===== config.mk =====
export PLATFORM = ihp-sg13g2
export DESIGN_NAME = periodic_irq_gen
export DESIGN_NICKNAME = d
export VERILOG_FILES = /design/src/rtl/periodic_irq_pkg.sv /design/src/rtl/periodic_irq_channel.sv /design/src/rtl/periodic_irq_gen.sv
export SDC_FILE = /design/constraint.sdc
export NUM_CORES = 1
export LEC_CHECK = 0
export ABC_AREA = 1
export BUFFER_PORTS_ARGS = -buffer_cell sg13g2_buf_2
export CAP_MARGIN = 20
export CORE_ASPECT_RATIO = 0.8
export CORE_UTILIZATION = 40
export CTS_CLUSTER_SIZE = 7
export DETAILED_ROUTE_END_ITERATION = 12
export SLEW_MARGIN = 20
export SYNTH_ARGS = -nofsm -noshare
export SYNTH_HDL_FRONTEND = slang
export SYNTH_HIERARCHICAL = 1
export SYNTH_SLANG_ARGS = --single-unit

===== constraint.sdc =====
create_clock -name clk -period 2.2 [get_ports clk]
set_clock_uncertainty 0.1 [all_clocks]
set_input_delay 0.44 -clock clk [delete_from_list [all_inputs] [get_ports clk]]
set_output_delay 0.44 -clock clk [all_outputs]
set_load 0.005 [all_outputs]

===== src/rtl/periodic_irq_pkg.sv =====
`default_nettype none
// ============================================================================
// Module     : periodic_irq_pkg
// Description: Shared types and constants for the periodic interrupt
//              generator: channel control word layout, register select
//              encoding and counter mode values.
// Revision   : 1.0 - initial release
// ============================================================================
package periodic_irq_pkg;

    // Control word as stored per channel and as written through wr_data[2:0].
    typedef struct packed {
        logic mask;     // gates ei_req only
        logic mode;     // MODE_PERIODIC / MODE_ONESHOT
        logic enable;   // counter running
    } ctrl_t;

    // Register select shared by the write and read paths.
    typedef enum logic {
        SEL_PERIOD = 1'b0,
        SEL_CTRL   = 1'b1
    } wr_sel_e;

    localparam logic MODE_PERIODIC = 1'b0;
    localparam logic MODE_ONESHOT  = 1'b1;

endpackage
`default_nettype wire


===== src/rtl/periodic_irq_channel.sv =====
`default_nettype none
// ============================================================================
// Module     : periodic_irq_channel
// Description: One interrupt channel: period counter, period register,
//              control register, pending flag and saturating missed-tick
//              counter.
// Ports      : clk, reset (async, active-high)
//              wr_period / wr_ctrl - decoded single-cycle write strobes
//              wr_data             - write data (ctrl uses [2:0])
//              ack                 - clears pending and miss
//              period, ctrl, pending, miss - register state for read-back
// Revision   : 1.0 - initial release
// ============================================================================
module periodic_irq_channel
    import periodic_irq_pkg::*;
#(
    parameter int         CNT_W        = 24,
    parameter int         MISS_W       = 4,
    parameter int         RESET_PERIOD = 6249,
    parameter logic [2:0] RESET_CTRL   = 3'b000
) (
    input  logic              clk,
    input  logic              reset,
    input  logic              wr_period,
    input  logic              wr_ctrl,
    input  logic [CNT_W-1:0]  wr_data,
    input  logic              ack,
    output logic [CNT_W-1:0]  period,
    output logic [2:0]        ctrl,
    output logic              pending,
    output logic [MISS_W-1:0] miss
);

    localparam logic [CNT_W-1:0]  c_reset_period = CNT_W'(RESET_PERIOD);
    localparam logic [CNT_W-1:0]  c_cnt_one      = CNT_W'(1);
    localparam logic [MISS_W-1:0] c_miss_one     = MISS_W'(1);

    logic [CNT_W-1:0]  r_cnt;
    logic [CNT_W-1:0]  r_period;
    ctrl_t             r_ctrl;
    logic              r_pending;
    logic [MISS_W-1:0] r_miss;

    logic [CNT_W-1:0]  w_cnt_nxt;
    ctrl_t             w_ctrl_nxt;
    ctrl_t             w_new_ctrl;
    logic              w_tick;

    assign w_new_ctrl = ctrl_t'(wr_data[2:0]);

    // Tick compares against the period held before any same-cycle write.
    assign w_tick = r_ctrl.enable && (r_cnt == r_period);

    // Later assignments take priority: a period write or a start/stop via
    // ctrl always restarts the count from zero.
    always_comb begin
        w_cnt_nxt = r_cnt + c_cnt_one;
        if (!r_ctrl.enable) begin
            w_cnt_nxt = '0;
        end
        if (w_tick) begin
            w_cnt_nxt = '0;
        end
        if (wr_ctrl && (!w_new_ctrl.enable || !r_ctrl.enable)) begin
            w_cnt_nxt = '0;
        end
        if (wr_period) begin
            w_cnt_nxt = '0;
        end
    end

    // One-shot self-disable happens on the tick edge, but a ctrl write in
    // the same cycle takes precedence.
    always_comb begin
        w_ctrl_nxt = r_ctrl;
        if (w_tick && (r_ctrl.mode == MODE_ONESHOT)) begin
            w_ctrl_nxt.enable = 1'b0;
        end
        if (wr_ctrl) begin
            w_ctrl_nxt = w_new_ctrl;
        end
    end

    always_ff @(posedge clk or posedge reset) begin
        if (reset) begin
            r_cnt    <= '0;
            r_period <= c_reset_period;
            r_ctrl   <= ctrl_t'(RESET_CTRL);
        end else begin
            r_cnt  <= w_cnt_nxt;
            r_ctrl <= w_ctrl_nxt;
            if (wr_period) begin
                r_period <= wr_data;
            end
        end
    end

    // A tick coinciding with ack keeps pending set and leaves miss alone;
    // only an un-acked tick on an already pending channel counts as missed.
    always_ff @(posedge clk or posedge reset) begin
        if (reset) begin
            r_pending <= 1'b0;
            r_miss    <= '0;
        end else if (w_tick) begin
            r_pending <= 1'b1;
            if (r_pending && !ack && (r_miss != '1)) begin
                r_miss <= r_miss + c_miss_one;
            end
        end else if (ack) begin
            r_pending <= 1'b0;
            r_miss    <= '0;
        end
    end

    assign period  = r_period;
    assign ctrl    = r_ctrl;
    assign pending = r_pending;
    assign miss    = r_miss;

endmodule
`default_nettype wire


===== src/rtl/periodic_irq_gen.sv =====
`default_nettype none
// ============================================================================
// Module     : periodic_irq_gen
// Description: Multi-channel programmable periodic interrupt generator.
//              Decodes register writes to N_CH channels, multiplexes
//              register read-back and drives the registered MCU ei_req.
// Ports      : clk, reset (async, active-high)
//              wr_en/wr_ch/wr_sel/wr_data - register write port
//              ack[N_CH]                  - per-channel pending clear
//              rd_ch/rd_sel -> rd_data    - combinational read port
//              pending[N_CH]              - latched expiry flags
//              ei_req                     - OR of unmasked pending, registered
// Revision   : 1.0 - initial release
// ============================================================================
module periodic_irq_gen
    import periodic_irq_pkg::*;
#(
    parameter int         N_CH         = 4,
    parameter int         CNT_W        = 24,
    parameter int         MISS_W       = 4,
    parameter int         RESET_PERIOD = 6249,
    parameter logic [2:0] RESET_CTRL   = 3'b001
) (
    input  logic                      clk,
    input  logic                      reset,
    input  logic                      wr_en,
    input  logic [2:0]                wr_ch,
    input  logic                      wr_sel,
    input  logic [CNT_W-1:0]          wr_data,
    input  logic [N_CH-1:0]           ack,
    input  logic [2:0]                rd_ch,
    output logic [CNT_W+MISS_W+3:0]   rd_data,
    input  logic                      rd_sel,
    output logic [N_CH-1:0]           pending,
    output logic                      ei_req
);

    logic [CNT_W-1:0]  w_period [N_CH];
    logic [2:0]        w_ctrl   [N_CH];
    logic [MISS_W-1:0] w_miss   [N_CH];
    logic [N_CH-1:0]   w_mask;
    logic              r_ei_req;

    // wr_ch is only ever matched against real channel indices, so writes
    // addressed beyond N_CH fall through with no effect.
    for (genvar i = 0; i < N_CH; i++) begin : g_ch
        localparam logic [2:0] c_rst_ctrl = (i == 0) ? RESET_CTRL : 3'b000;

        logic w_hit;
        assign w_hit = wr_en && (wr_ch == 3'(i));

        periodic_irq_channel #(
            .CNT_W        (CNT_W),
            .MISS_W       (MISS_W),
            .RESET_PERIOD (RESET_PERIOD),
            .RESET_CTRL   (c_rst_ctrl)
        ) u_channel (
            .clk       (clk),
            .reset     (reset),
            .wr_period (w_hit && (wr_sel == SEL_PERIOD)),
            .wr_ctrl   (w_hit && (wr_sel == SEL_CTRL)),
            .wr_data   (wr_data),
            .ack       (ack[i]),
            .period    (w_period[i]),
            .ctrl      (w_ctrl[i]),
            .pending   (pending[i]),
            .miss      (w_miss[i])
        );

        assign w_mask[i] = w_ctrl[i][2];
    end

    // Unmatched rd_ch (>= N_CH) leaves the all-zero default.
    always_comb begin
        rd_data = '0;
        for (int i = 0; i < N_CH; i++) begin
            if (rd_ch == 3'(i)) begin
                if (rd_sel == SEL_CTRL) begin
                    rd_data = {{CNT_W{1'b0}}, w_miss[i], pending[i], w_ctrl[i]};
                end else begin
                    rd_data = {{(MISS_W+4){1'b0}}, w_period[i]};
                end
            end
        end
    end

    always_ff @(posedge clk or posedge reset) begin
        if (reset) begin
            r_ei_req <= 1'b0;
        end else begin
            r_ei_req <= |(pending & ~w_mask);
        end
    end

    assign ei_req = r_ei_req;

endmodule
`default_nettype wire


==> results of run 1 <==
-- stage by stage --
step                      util [%]  instance area (um2)  setup slack, ns  hold slack (ns)  std cells
after global routing         45.96                26860           0.1134           0.1612       1947
final                        45.96                26860           0.1630           0.1905       1947
after global placement       42.40                24770           0.1317           0.1979       1895
after detailed placement     42.41                24780           0.1659           0.1996       1896
after floorplan                  -                23650           0.4707           0.1746       1759
after CTS                    45.96                26860           0.1619           0.1578       1947
-- flip-flops by register name, summed over array words and instances, names as in the netlist --
register and cells:
g_ch.u_channel/ctrl 12, ei_req 1, g_ch.u_channel/pending 4, g_ch.u_channel/miss 16, g_ch.u_channel/period 96, g_ch.u_channel/r_cnt 96
-- where the power goes --
part / internal [uW] / total [uW] / switching [uW]
registers: 6270 / 6740 / 475
logic: 623 / 1640 / 1020
clock network: 2990 / 4380 / 1390
-- routing by layer --
metal,routed length (um),part of all wire (%)
Metal2,26980,44
Metal3,29980,49
Metal4,3630,5.9
Metal5,465,0.76
-- cell families (layout without fill, tap and decap cells) --
kind of cell / count (synthesis) / in the layout / synth area share [%]
DFF: 225 / 225 / 46.71
muxes: 16 / 16 / 1.230
and+or+nand+nor: 941 / 941 / 32.99
xor gates and xnor gates: 41 / 41 / 2.522
AOI/OAI and AO/OA: 205 / 205 / 8.202
buffers and inverters: 323 / 511 / 8.319
other: 1 / 8 / 0.03076
-- worst paths after layout --
kind / from / slack (ns) / endpoint / cells after the start
worst min-delay path: ack[3] / 0.19 / g_ch[3].u_channel/miss[3] / 2
max in group asynchronous: reset / 0.85 / g_ch[1].u_channel/r_cnt[2] / 5
worst min register to register: g_ch[2].u_channel/miss[1] / 0.21 / g_ch[2].u_channel/miss[1] / 1
worst max-delay path: rd_ch[1] / 0.16 / rd_data[16] / 8
min in group asynchronous: reset / 0.31 / ei_req / 2
worst max register to register: g_ch[0].u_channel/period[9] / 0.28 / g_ch[0].u_channel/r_cnt[14] / 12
-- Yosys cell counts (17+ instances only) --
master and instances:
nand2b_1 20, nand2_1 329, nor3_1 101, buf_1 33, nor2_1 260, xnor2_1 23
inv_1 264, a21oi_1 72, xor2_1 18, dfrbpq_1 225, nand4_1 28, nor4_1 24
nand3_1 86, nor2b_1 37, nor3_2 17, o21ai_1 107
-- placed cells by master, fill, tap and decap left out, types with 12 or more instances in the layout --
| master | instances |
|---|---|
| nand2_1 | 329 |
| inv_1 | 265 |
| nor2_1 | 260 |
| dfrbpq_1 | 225 |
| o21ai_1 | 107 |
| nor3_1 | 101 |
| buf_1 | 101 |
| nand3_1 | 86 |
| buf_2 | 83 |
| a21oi_1 | 72 |
| buf_16 | 41 |
| nor2b_1 | 37 |
| nand4_1 | 28 |
| nor4_1 | 24 |
| xnor2_1 | 23 |
| nand2b_1 | 20 |
| xor2_1 | 18 |
| nor3_2 | 17 |
| a22oi_1 | 16 |
| mux2_1 | 16 |
| buf_8 | 12 |
-- final cells by class --
cell class / count / area (um2) / share of cell area [%]
Inverter: 273 / 1539 / 5.729
Multi-Input combinational cell: 1203 / 10610 / 39.49
Clock inverter: 1 / 5.443 / 0.02027
Sequential cell: 225 / 11020 / 41.04
Clock buffer: 50 / 2072 / 7.715
Timing Repair Buffer: 187 / 1557 / 5.796
Tie cell: 8 / 58.06 / 0.2162
==> results.json, run 1 <==
{
  "max-vdd-ir-drop_uv": 17690,
  "worst_ep_arrival_time_ns": 1.50,
  "wire_per_inst_um": 31.35,
  "cts.hold.buffers_added": 0,
  "grt.overflow.total": 0,
  "fillerInstances": 3555,
  "drc_errors": 0,
  "vias": 12510,
  "syn2layout_area_growth_pct": 13.82,
  "core_area_um2": 58430,
  "leakage_uw": 2.101,
  "cts_setup_buffers": 0,
  "cts_tree": "done",
  "gr-usage-metal2_pct": 21.87,
  "drive_gt1_share_pct": 9.142,
  "initial_core_util_pct": 40.39,
  "required_ns": 1.66,
  "period_share_pct": 92.59,
  "maxSlewHeadroom_pct": 85.79,
  "cts-root-buf": "buf_8",
  "path_cells": "buf_2 -> nor3_2 -> buf_1 -> nand2_1 -> nand2_1 -> nor2_1 -> nor2_1 -> buf_2",
  "grt_pass1_vias": 12320,
  "cp-end-kind": "primary output",
  "use_metal4_pct": 0.4238,
  "critical_path.max_fanout": 8,
  "numCtsBuffers": 42,
  "slew_violations": 0,
  "fanout_violations": 0,
  "fmaxAchievable_mhz": 490.9,
  "top_usage_layer": "Metal2",
  "critical_path.max_stage_delay_ns": 0.27,
  "min_path_type": "primary input to register",
  "ctsResizeCount": 0,
  "rsz0062_at_grt": "no",
  "hold_viol": 0,
  "h-tree-depth": 3,
  "nWellTaps": 0,
  "cp_top_family": "simple AND/OR/NAND/NOR gates",
  "yosysUniqueCellTypes": 34,
  "ys_warn_count": 7,
  "dp.final_hpwl_um": 49750,
  "setup_viol": 0,
  "drtAntennaViolNets": 0,
  "synth_top_area_share_pct": 46.71,
  "synthFlopType": "dfrbpq_1",
  "grtUsagemetal3_pct": 18.23,
  "start_kind": "primary input",
  "ys_top_cells_by_area": "dfrbpq_1, nand2_1, nor2_1",
  "grt_pass1_wl_um": 89850,
  "fp.dieW_um": 306.6,
  "portBuffers": 67,
  "ys_ff_latch": 225,
  "grt_max_degree": 9,
  "die_area_um2": 77330,
  "fin_crit_ns": 2.037,
  "num_rows": 57,
  "status": "finished clean",
  "cts_buffer_depth": 3,
  "syn_area_um2": 23600,
  "boundaryPins": 76,
  "track_usage_pct": 10.11,
  "cts.sinks": 225,
  "place.gp.congestion": 0.5289,
  "final.setup.tns_ns": 0,
  "power_density_nw_per_um2": 475.5,
  "vias_per_cell": 6.427,
  "syn_inst": 1752,
  "yosysTopAreaCell": "dfrbpq_1",
  "antenna_found_initial": 0,
  "drt_first_pass_iters": 6,
  "cp_num_buf_inv": 3,
  "clk_latency_ns": 0.31,
  "nets": 1979,
  "syn-mean-instance-area_um2": 13.47,
  "fp.dieH_um": 252.2,
  "maxCapViolations": 0,
  "clk_pin_slew_ns": 0.02,
  "diodes": 0,
  "totalWireLength_um": 61050,
  "crit_slowest_cell": "nor3_2",
  "path_class": "primary input to primary output",
  "drt_iter0_drc": 826,
  "tightest_slew_ns": 0.3562,
  "power.total_uw": 12770,
  "synth-seq-area-share_pct": 46.71
}
(Power assumes the default switching activity.)
==> inputs of run 2 (changes only) <==
- clock period: 2.2 -> 1.64 ns (I/O delays scaled with it)
==> run 2 against run 1 <==
Non-clock buffer count grew 72. Global-route usage grew 0.11 points. Combinational power grew 45%. Worst hold slack lost 0.12 ns. Sequential power grew 34%. Total power grew 35%. Core utilization grew 1.7 points. Via count grew 2.7%. Flip-flop and latch count is the same. Register-to-register slack lost 0.23 ns. Sequential share of layout area shrank 1.4 points.
==> results.json, run 2 (synthesized netlist as in run 1, its figures left out) <==
{
  "rsz0062_at_grt": "yes",
  "slew_violations": 0,
  "place.gp.congestion": 0.5659,
  "leakage_uw": 2.051,
  "drt_first_pass_iters": 5,
  "metal4WireLength_um": 4198,
  "min_path_type": "primary input to register",
  "maxCapViolations": 0,
  "fp.dieH_um": 252.2,
  "cts.sinks": 225,
  "numCtsBuffers": 42,
  "final.setup.tns_ns": 0,
  "portBuffers": 67,
  "drc_errors": 0,
  "max-vdd-ir-drop_uv": 23410,
  "cts.hold.buffers_added": 0,
  "period_share_pct": 97.95,
  "nWellTaps": 0,
  "critical_path.max_fanout": 7,
  "num_rows": 57,
  "wl_metal3_um": 30900,
  "tightest_slew_ns": 0.3028,
  "hold_viol": 0,
  "antenna_found_initial": 0,
  "drt_iter0_drc": 876,
  "hold_end": "g_ch[3].u_channel/miss[3]",
  "required_ns": 1.21,
  "detailed_place.area_um2": 25390,
  "worst_ep_arrival_time_ns": 1.18,
  "diodes": 0,
  "mostFrequentLayoutCell": "nand2_1",
  "grt_pass1_vias": 12650,
  "vias_per_cell": 6.367,
  "cts_buffer_depth": 3,
  "core_area_um2": 58430,
  "cts-root-buf": "buf_8",
  "path_class": "primary input to primary output",
  "grt_max_degree": 9,
  "cts_tree": "done",
  "reg2reg_from": "g_ch[0].u_channel/r_cnt[0]",
  "setup_viol": 0,
  "min_path_cells": 2,
  "totalWireLength_um": 62190,
  "cp-end-kind": "primary output",
  "dp_slack_ns": -0.06936,
  "wl_metal2_um": 26870,
  "boundaryPins": 76,
  "final_area_um2": 27860,
  "start_kind": "primary input",
  "wire_per_inst_um": 30.80,
  "vias": 12860,
  "clk_pin_slew_ns": 0.02,
  "grt.overflow.total": 0,
  "grt_pass1_wl_um": 90930,
  "nets": 2051,
  "initial_core_util_pct": 40.39,
  "finalWorstSetupSlack_ns": 0.03369,
  "fin_util_pct": 47.68,
  "r2r_slack_ns": 0.05,
  "syn2layout_area_growth_pct": 18.06,
  "fin_crit_ns": 1.606,
  "maxSlewHeadroom_pct": 87.92,
  "status": "finished clean",
  "die_area_um2": 77330,
  "track_usage_pct": 10.22,
  "power_density_nw_per_um2": 619.7,
  "clk_latency_ns": 0.32,
  "r2r_end": "g_ch[0].u_channel/r_cnt[23]",
  "fanout_violations": 0,
  "reg2reg_depth": 11,
  "h-tree-depth": 3,
  "fmaxAchievable_mhz": 622.5,
  "fp.dieW_um": 306.6,
  "drtAntennaViolNets": 0,
  "hp-start": "ack[3]",
  "most-common-layout-cells": "nand2_1, inv_1, nor2_1, dfrbpq_1, buf_1",
  "drive_gt1_share_pct": 12.93,
  "dp.final_hpwl_um": 50220
}
run 2: worst max path at each step:
stage / startpoint / end / slack [ns] / cells past startpoint
6_report: rd_ch[2] / rd_data[20] / 0.03 / 8
2_1_floorplan: reset / g_ch[0].u_channel/ctrl[0] / 0.02 / 1
3_5_place_dp: wr_ch[0] / g_ch[1].u_channel/r_cnt[16] / -0.07 / 11
4_1_cts: rd_sel / rd_data[6] / 0.004 / 9
3_3_place_gp: wr_ch[0] / g_ch[1].u_channel/r_cnt[16] / -0.07 / 11
5_1_grt: g_ch[0].u_channel/r_cnt[0] / g_ch[0].u_channel/r_cnt[23] / -0.05 / 11
run 2: final cells by class:
class | instances | area (um2)
fill | 3505 | 30570
sequential | 225 | 11040
multi-input combinational | 1203 | 10700
timing repair buffer | 259 | 2429
clock buffer | 50 | 2072
inverter | 273 | 1551
tie | 8 | 58.06
clock inverter | 1 | 5.443
run 2: stage by stage:
| step | total power [uW] | hold WS [ns] | cells |
|---|---|---|---|
| 3_5_place_dp | 11300 | 0.1964 | 1944 |
| 5_1_grt | 17800 | 0.04831 | 2019 |
| 3_3_place_gp | 11260 | 0.1959 | 1944 |
| 2_1_floorplan | 10290 | 0.1746 | 1759 |
| 4_1_cts | 17150 | 0.04516 | 1995 |
| 6_report | 17270 | 0.07285 | 2019 |
run 2: critical path, cell delays in order:
cell     delay (ns)
buf_2          0.10
nor2_2         0.09
nand2_2        0.10
buf_4          0.11
o21ai_1        0.10
nor2_1         0.06
nor2_1         0.16
buf_2          0.13
run 2: repair_timing:
action / 4_1_cts / 5_1_grt
setup endpoints to repair: 4 / 64
resized for setup: 2 / 61
setup buffers: 0 / 24
pin swaps: 0 / 23
run 2: power by group:
part | switching, uW | total (uW) | internal, uW
combinational | 1440 | 2370 | 920
clock | 1850 | 5860 | 4020
sequential | 605 | 9040 | 8430
total | 3900 | 17300 | 13400
run 2: per-layer routing:
metal	global-route usage (%)	part of all wire, %	up-vias
Metal5	0.07551	0.36	-
Metal2	21.35	43	5949
Metal4	0.8150	6.8	20
Metal1	-	-	6336
Metal3	18.83	50	550
==> inputs of run 3 (changes only) <==
- PLACE_DENSITY: unset -> 0.7
==> run 3 against run 2 <==
Critical endpoint is now rd_data[2]. Via count down 0.84%. Cell count up 0.25%. Largest power group unchanged. Largest cell class unchanged. Critical path type unchanged. Design area up 0.35%. Clock power about the same. Worst hold slack better by 0.0082 ns. Combinational power about the same. First-iteration DRC count up 1.5%. Global-route usage about the same.
==> results.json, run 3 (synthesized netlist as in run 1, its figures left out) <==
{
  "num_rows": 57,
  "diodes": 0,
  "cp_top_family": "simple AND/OR/NAND/NOR gates",
  "path_cells": "buf_2 -> inv_4 -> buf_1 -> nand2_1 -> nor2_2 -> nor2_1 -> nand3_1 -> buf_2",
  "clk_latency_ns": 0.31,
  "r2r_slack_ns": 0.04,
  "cp-end-kind": "primary output",
  "power.total_uw": 17310,
  "grt_pass1_wl_um": 90540,
  "totalWireLength_um": 62090,
  "finalWorstSetupSlack_ns": 0.02410,
  "fmaxAchievable_mhz": 618.8,
  "period_share_pct": 98.53,
  "drtAntennaViolNets": 0,
  "crit_slowest_cell": "nand3_1",
  "wire_per_inst_um": 30.68,
  "h-tree-depth": 3,
  "path_class": "primary input to primary output",
  "clk_pin_slew_ns": 0.02,
  "mostFrequentLayoutCell": "nand2_1",
  "crit_path_frequent_cell": "buf_2",
  "rsz0062_at_grt": "yes",
  "fin_hold_ws_ns": 0.08105,
  "syn2layout_area_growth_pct": 18.48,
  "tightest_slew_ns": 0.2433,
  "initial_core_util_pct": 40.39,
  "grt.overflow.total": 0,
  "cp_num_buf_inv": 4,
  "drt_iter0_drc": 889,
  "min_path_type": "primary input to register",
  "fin_util_pct": 47.85,
  "fillerInstances": 3444,
  "cts.hold.buffers_added": 0,
  "nWellTaps": 0,
  "cts_tree": "done",
  "maxSlewHeadroom_pct": 90.30,
  "antenna_found_initial": 0,
  "drc_errors": 0,
  "cts.sinks": 225,
  "hold_viol": 0,
  "grt_max_degree": 9,
  "slew_violations": 0,
  "boundaryPins": 76,
  "detailed_place.area_um2": 25360,
  "numCtsBuffers": 42,
  "fp.dieH_um": 252.2,
  "vias": 12750,
  "drt_first_pass_iters": 5,
  "start_kind": "primary input",
  "power_density_nw_per_um2": 619.0,
  "leakage_uw": 2.063,
  "cts-root-buf": "buf_8",
  "nets": 2056,
  "cts_buffer_depth": 3,
  "setup_viol": 0,
  "required_ns": 1.21,
  "status": "finished clean",
  "worst_ep_arrival_time_ns": 1.19,
  "max-vdd-ir-drop_uv": 21690,
  "dp_slack_ns": -0.03761,
  "drive_gt1_share_pct": 13.69,
  "grt_pass1_vias": 12420,
  "fanout_violations": 0,
  "maxCapViolations": 0,
  "multiInputGateArea_um2": 10710,
  "fin_crit_ns": 1.616,
  "dp.final_hpwl_um": 50120,
  "place.gp.congestion": 0.5353,
  "die_area_um2": 77330,
  "fp.dieW_um": 306.6,
  "portBuffers": 67,
  "regArea_um2": 11060,
  "critical_path.max_fanout": 7,
  "vias_per_cell": 6.298,
  "most-common-layout-cells": "nand2_1, inv_1, nor2_1, dfrbpq_1, buf_1",
  "core_area_um2": 58430,
  "track_usage_pct": 10.18,
  "critical_path.max_stage_delay_ns": 0.16,
  "final_area_um2": 27960
}
-- run 3: cell types whose count changed in the layout (fill, tap and decap cells not counted), moves of 3 or more --
cell and delta:
nand2_1 -12, nand2_2 +12, dfrbpq_1 -6, dfrbpq_2 +6, buf_2 +4, buf_8 +3, inv_1 +3, inv_2 -3
-- run 3: worst paths after layout --
check	from	to	depth (start not counted)
max	rd_ch[1]	rd_data[2]	8
min	ack[2]	g_ch[2].u_channel/miss[3]	2
max reg2reg	g_ch[0].u_channel/r_cnt[0]	g_ch[0].u_channel/r_cnt[23]	10
min reg2reg	g_ch[2].u_channel/r_cnt[0]	g_ch[2].u_channel/r_cnt[0]	1
max in group asynchronous	reset	g_ch[2].u_channel/period[21]	4
min in group asynchronous	reset	ei_req	2
-- run 3: metal layers --
layer	vias up	track usage (%)	wire [um]
Metal5	-	0.09771	390
Metal4	24	0.2662	2639
Metal3	443	18.84	30860
Metal2	5935	21.66	28200
Metal1	6345	-	-
-- run 3: power by group --
group          total [uW]  internal (uW)  switching (uW)
Clock                5880           4020            1860
Sequential           9050           8440             608
Combinational        2380            929            1450
-- run 3: worst register-to-register path, delay by kind of cell (launching register included) --
kind / cells / stage delay [ns]
flip-flops: 1 / 0.19
buffers and inverters: 1 / 0.15
AND/OR/NAND/NOR: 9 / 1.04
-- run 3: final cells by class --
| cell class | count | area share [%] |
|---|---|---|
| Timing Repair Buffer | 264 | 8.969 |
| Clock buffer | 50 | 7.411 |
| Inverter | 273 | 5.529 |
| Sequential cell | 225 | 39.54 |
| Multi-Input combinational cell | 1203 | 38.32 |
| Tie cell | 8 | 0.2077 |
| Clock inverter | 1 | 0.01947 |
-- run 3: timing repair --
| item | 4_1_cts | 5_1_grt |
|---|---|---|
| gates resized for setup | 1 | 71 |
| setup buffers | 1 | 32 |
| setup endpoints to repair | 4 | 83 |
| pin swaps | 1 | 27 |
-- run 3: per-stage QoR --
stage | setup TNS (ns) | cells
after global placement | -0.01930 | 1940
after global routing | -0.5215 | 2024
final | 0 | 2024
after detailed placement | -0.06706 | 1940
after CTS | 0 | 1992
after floorplan | 0 | 1759
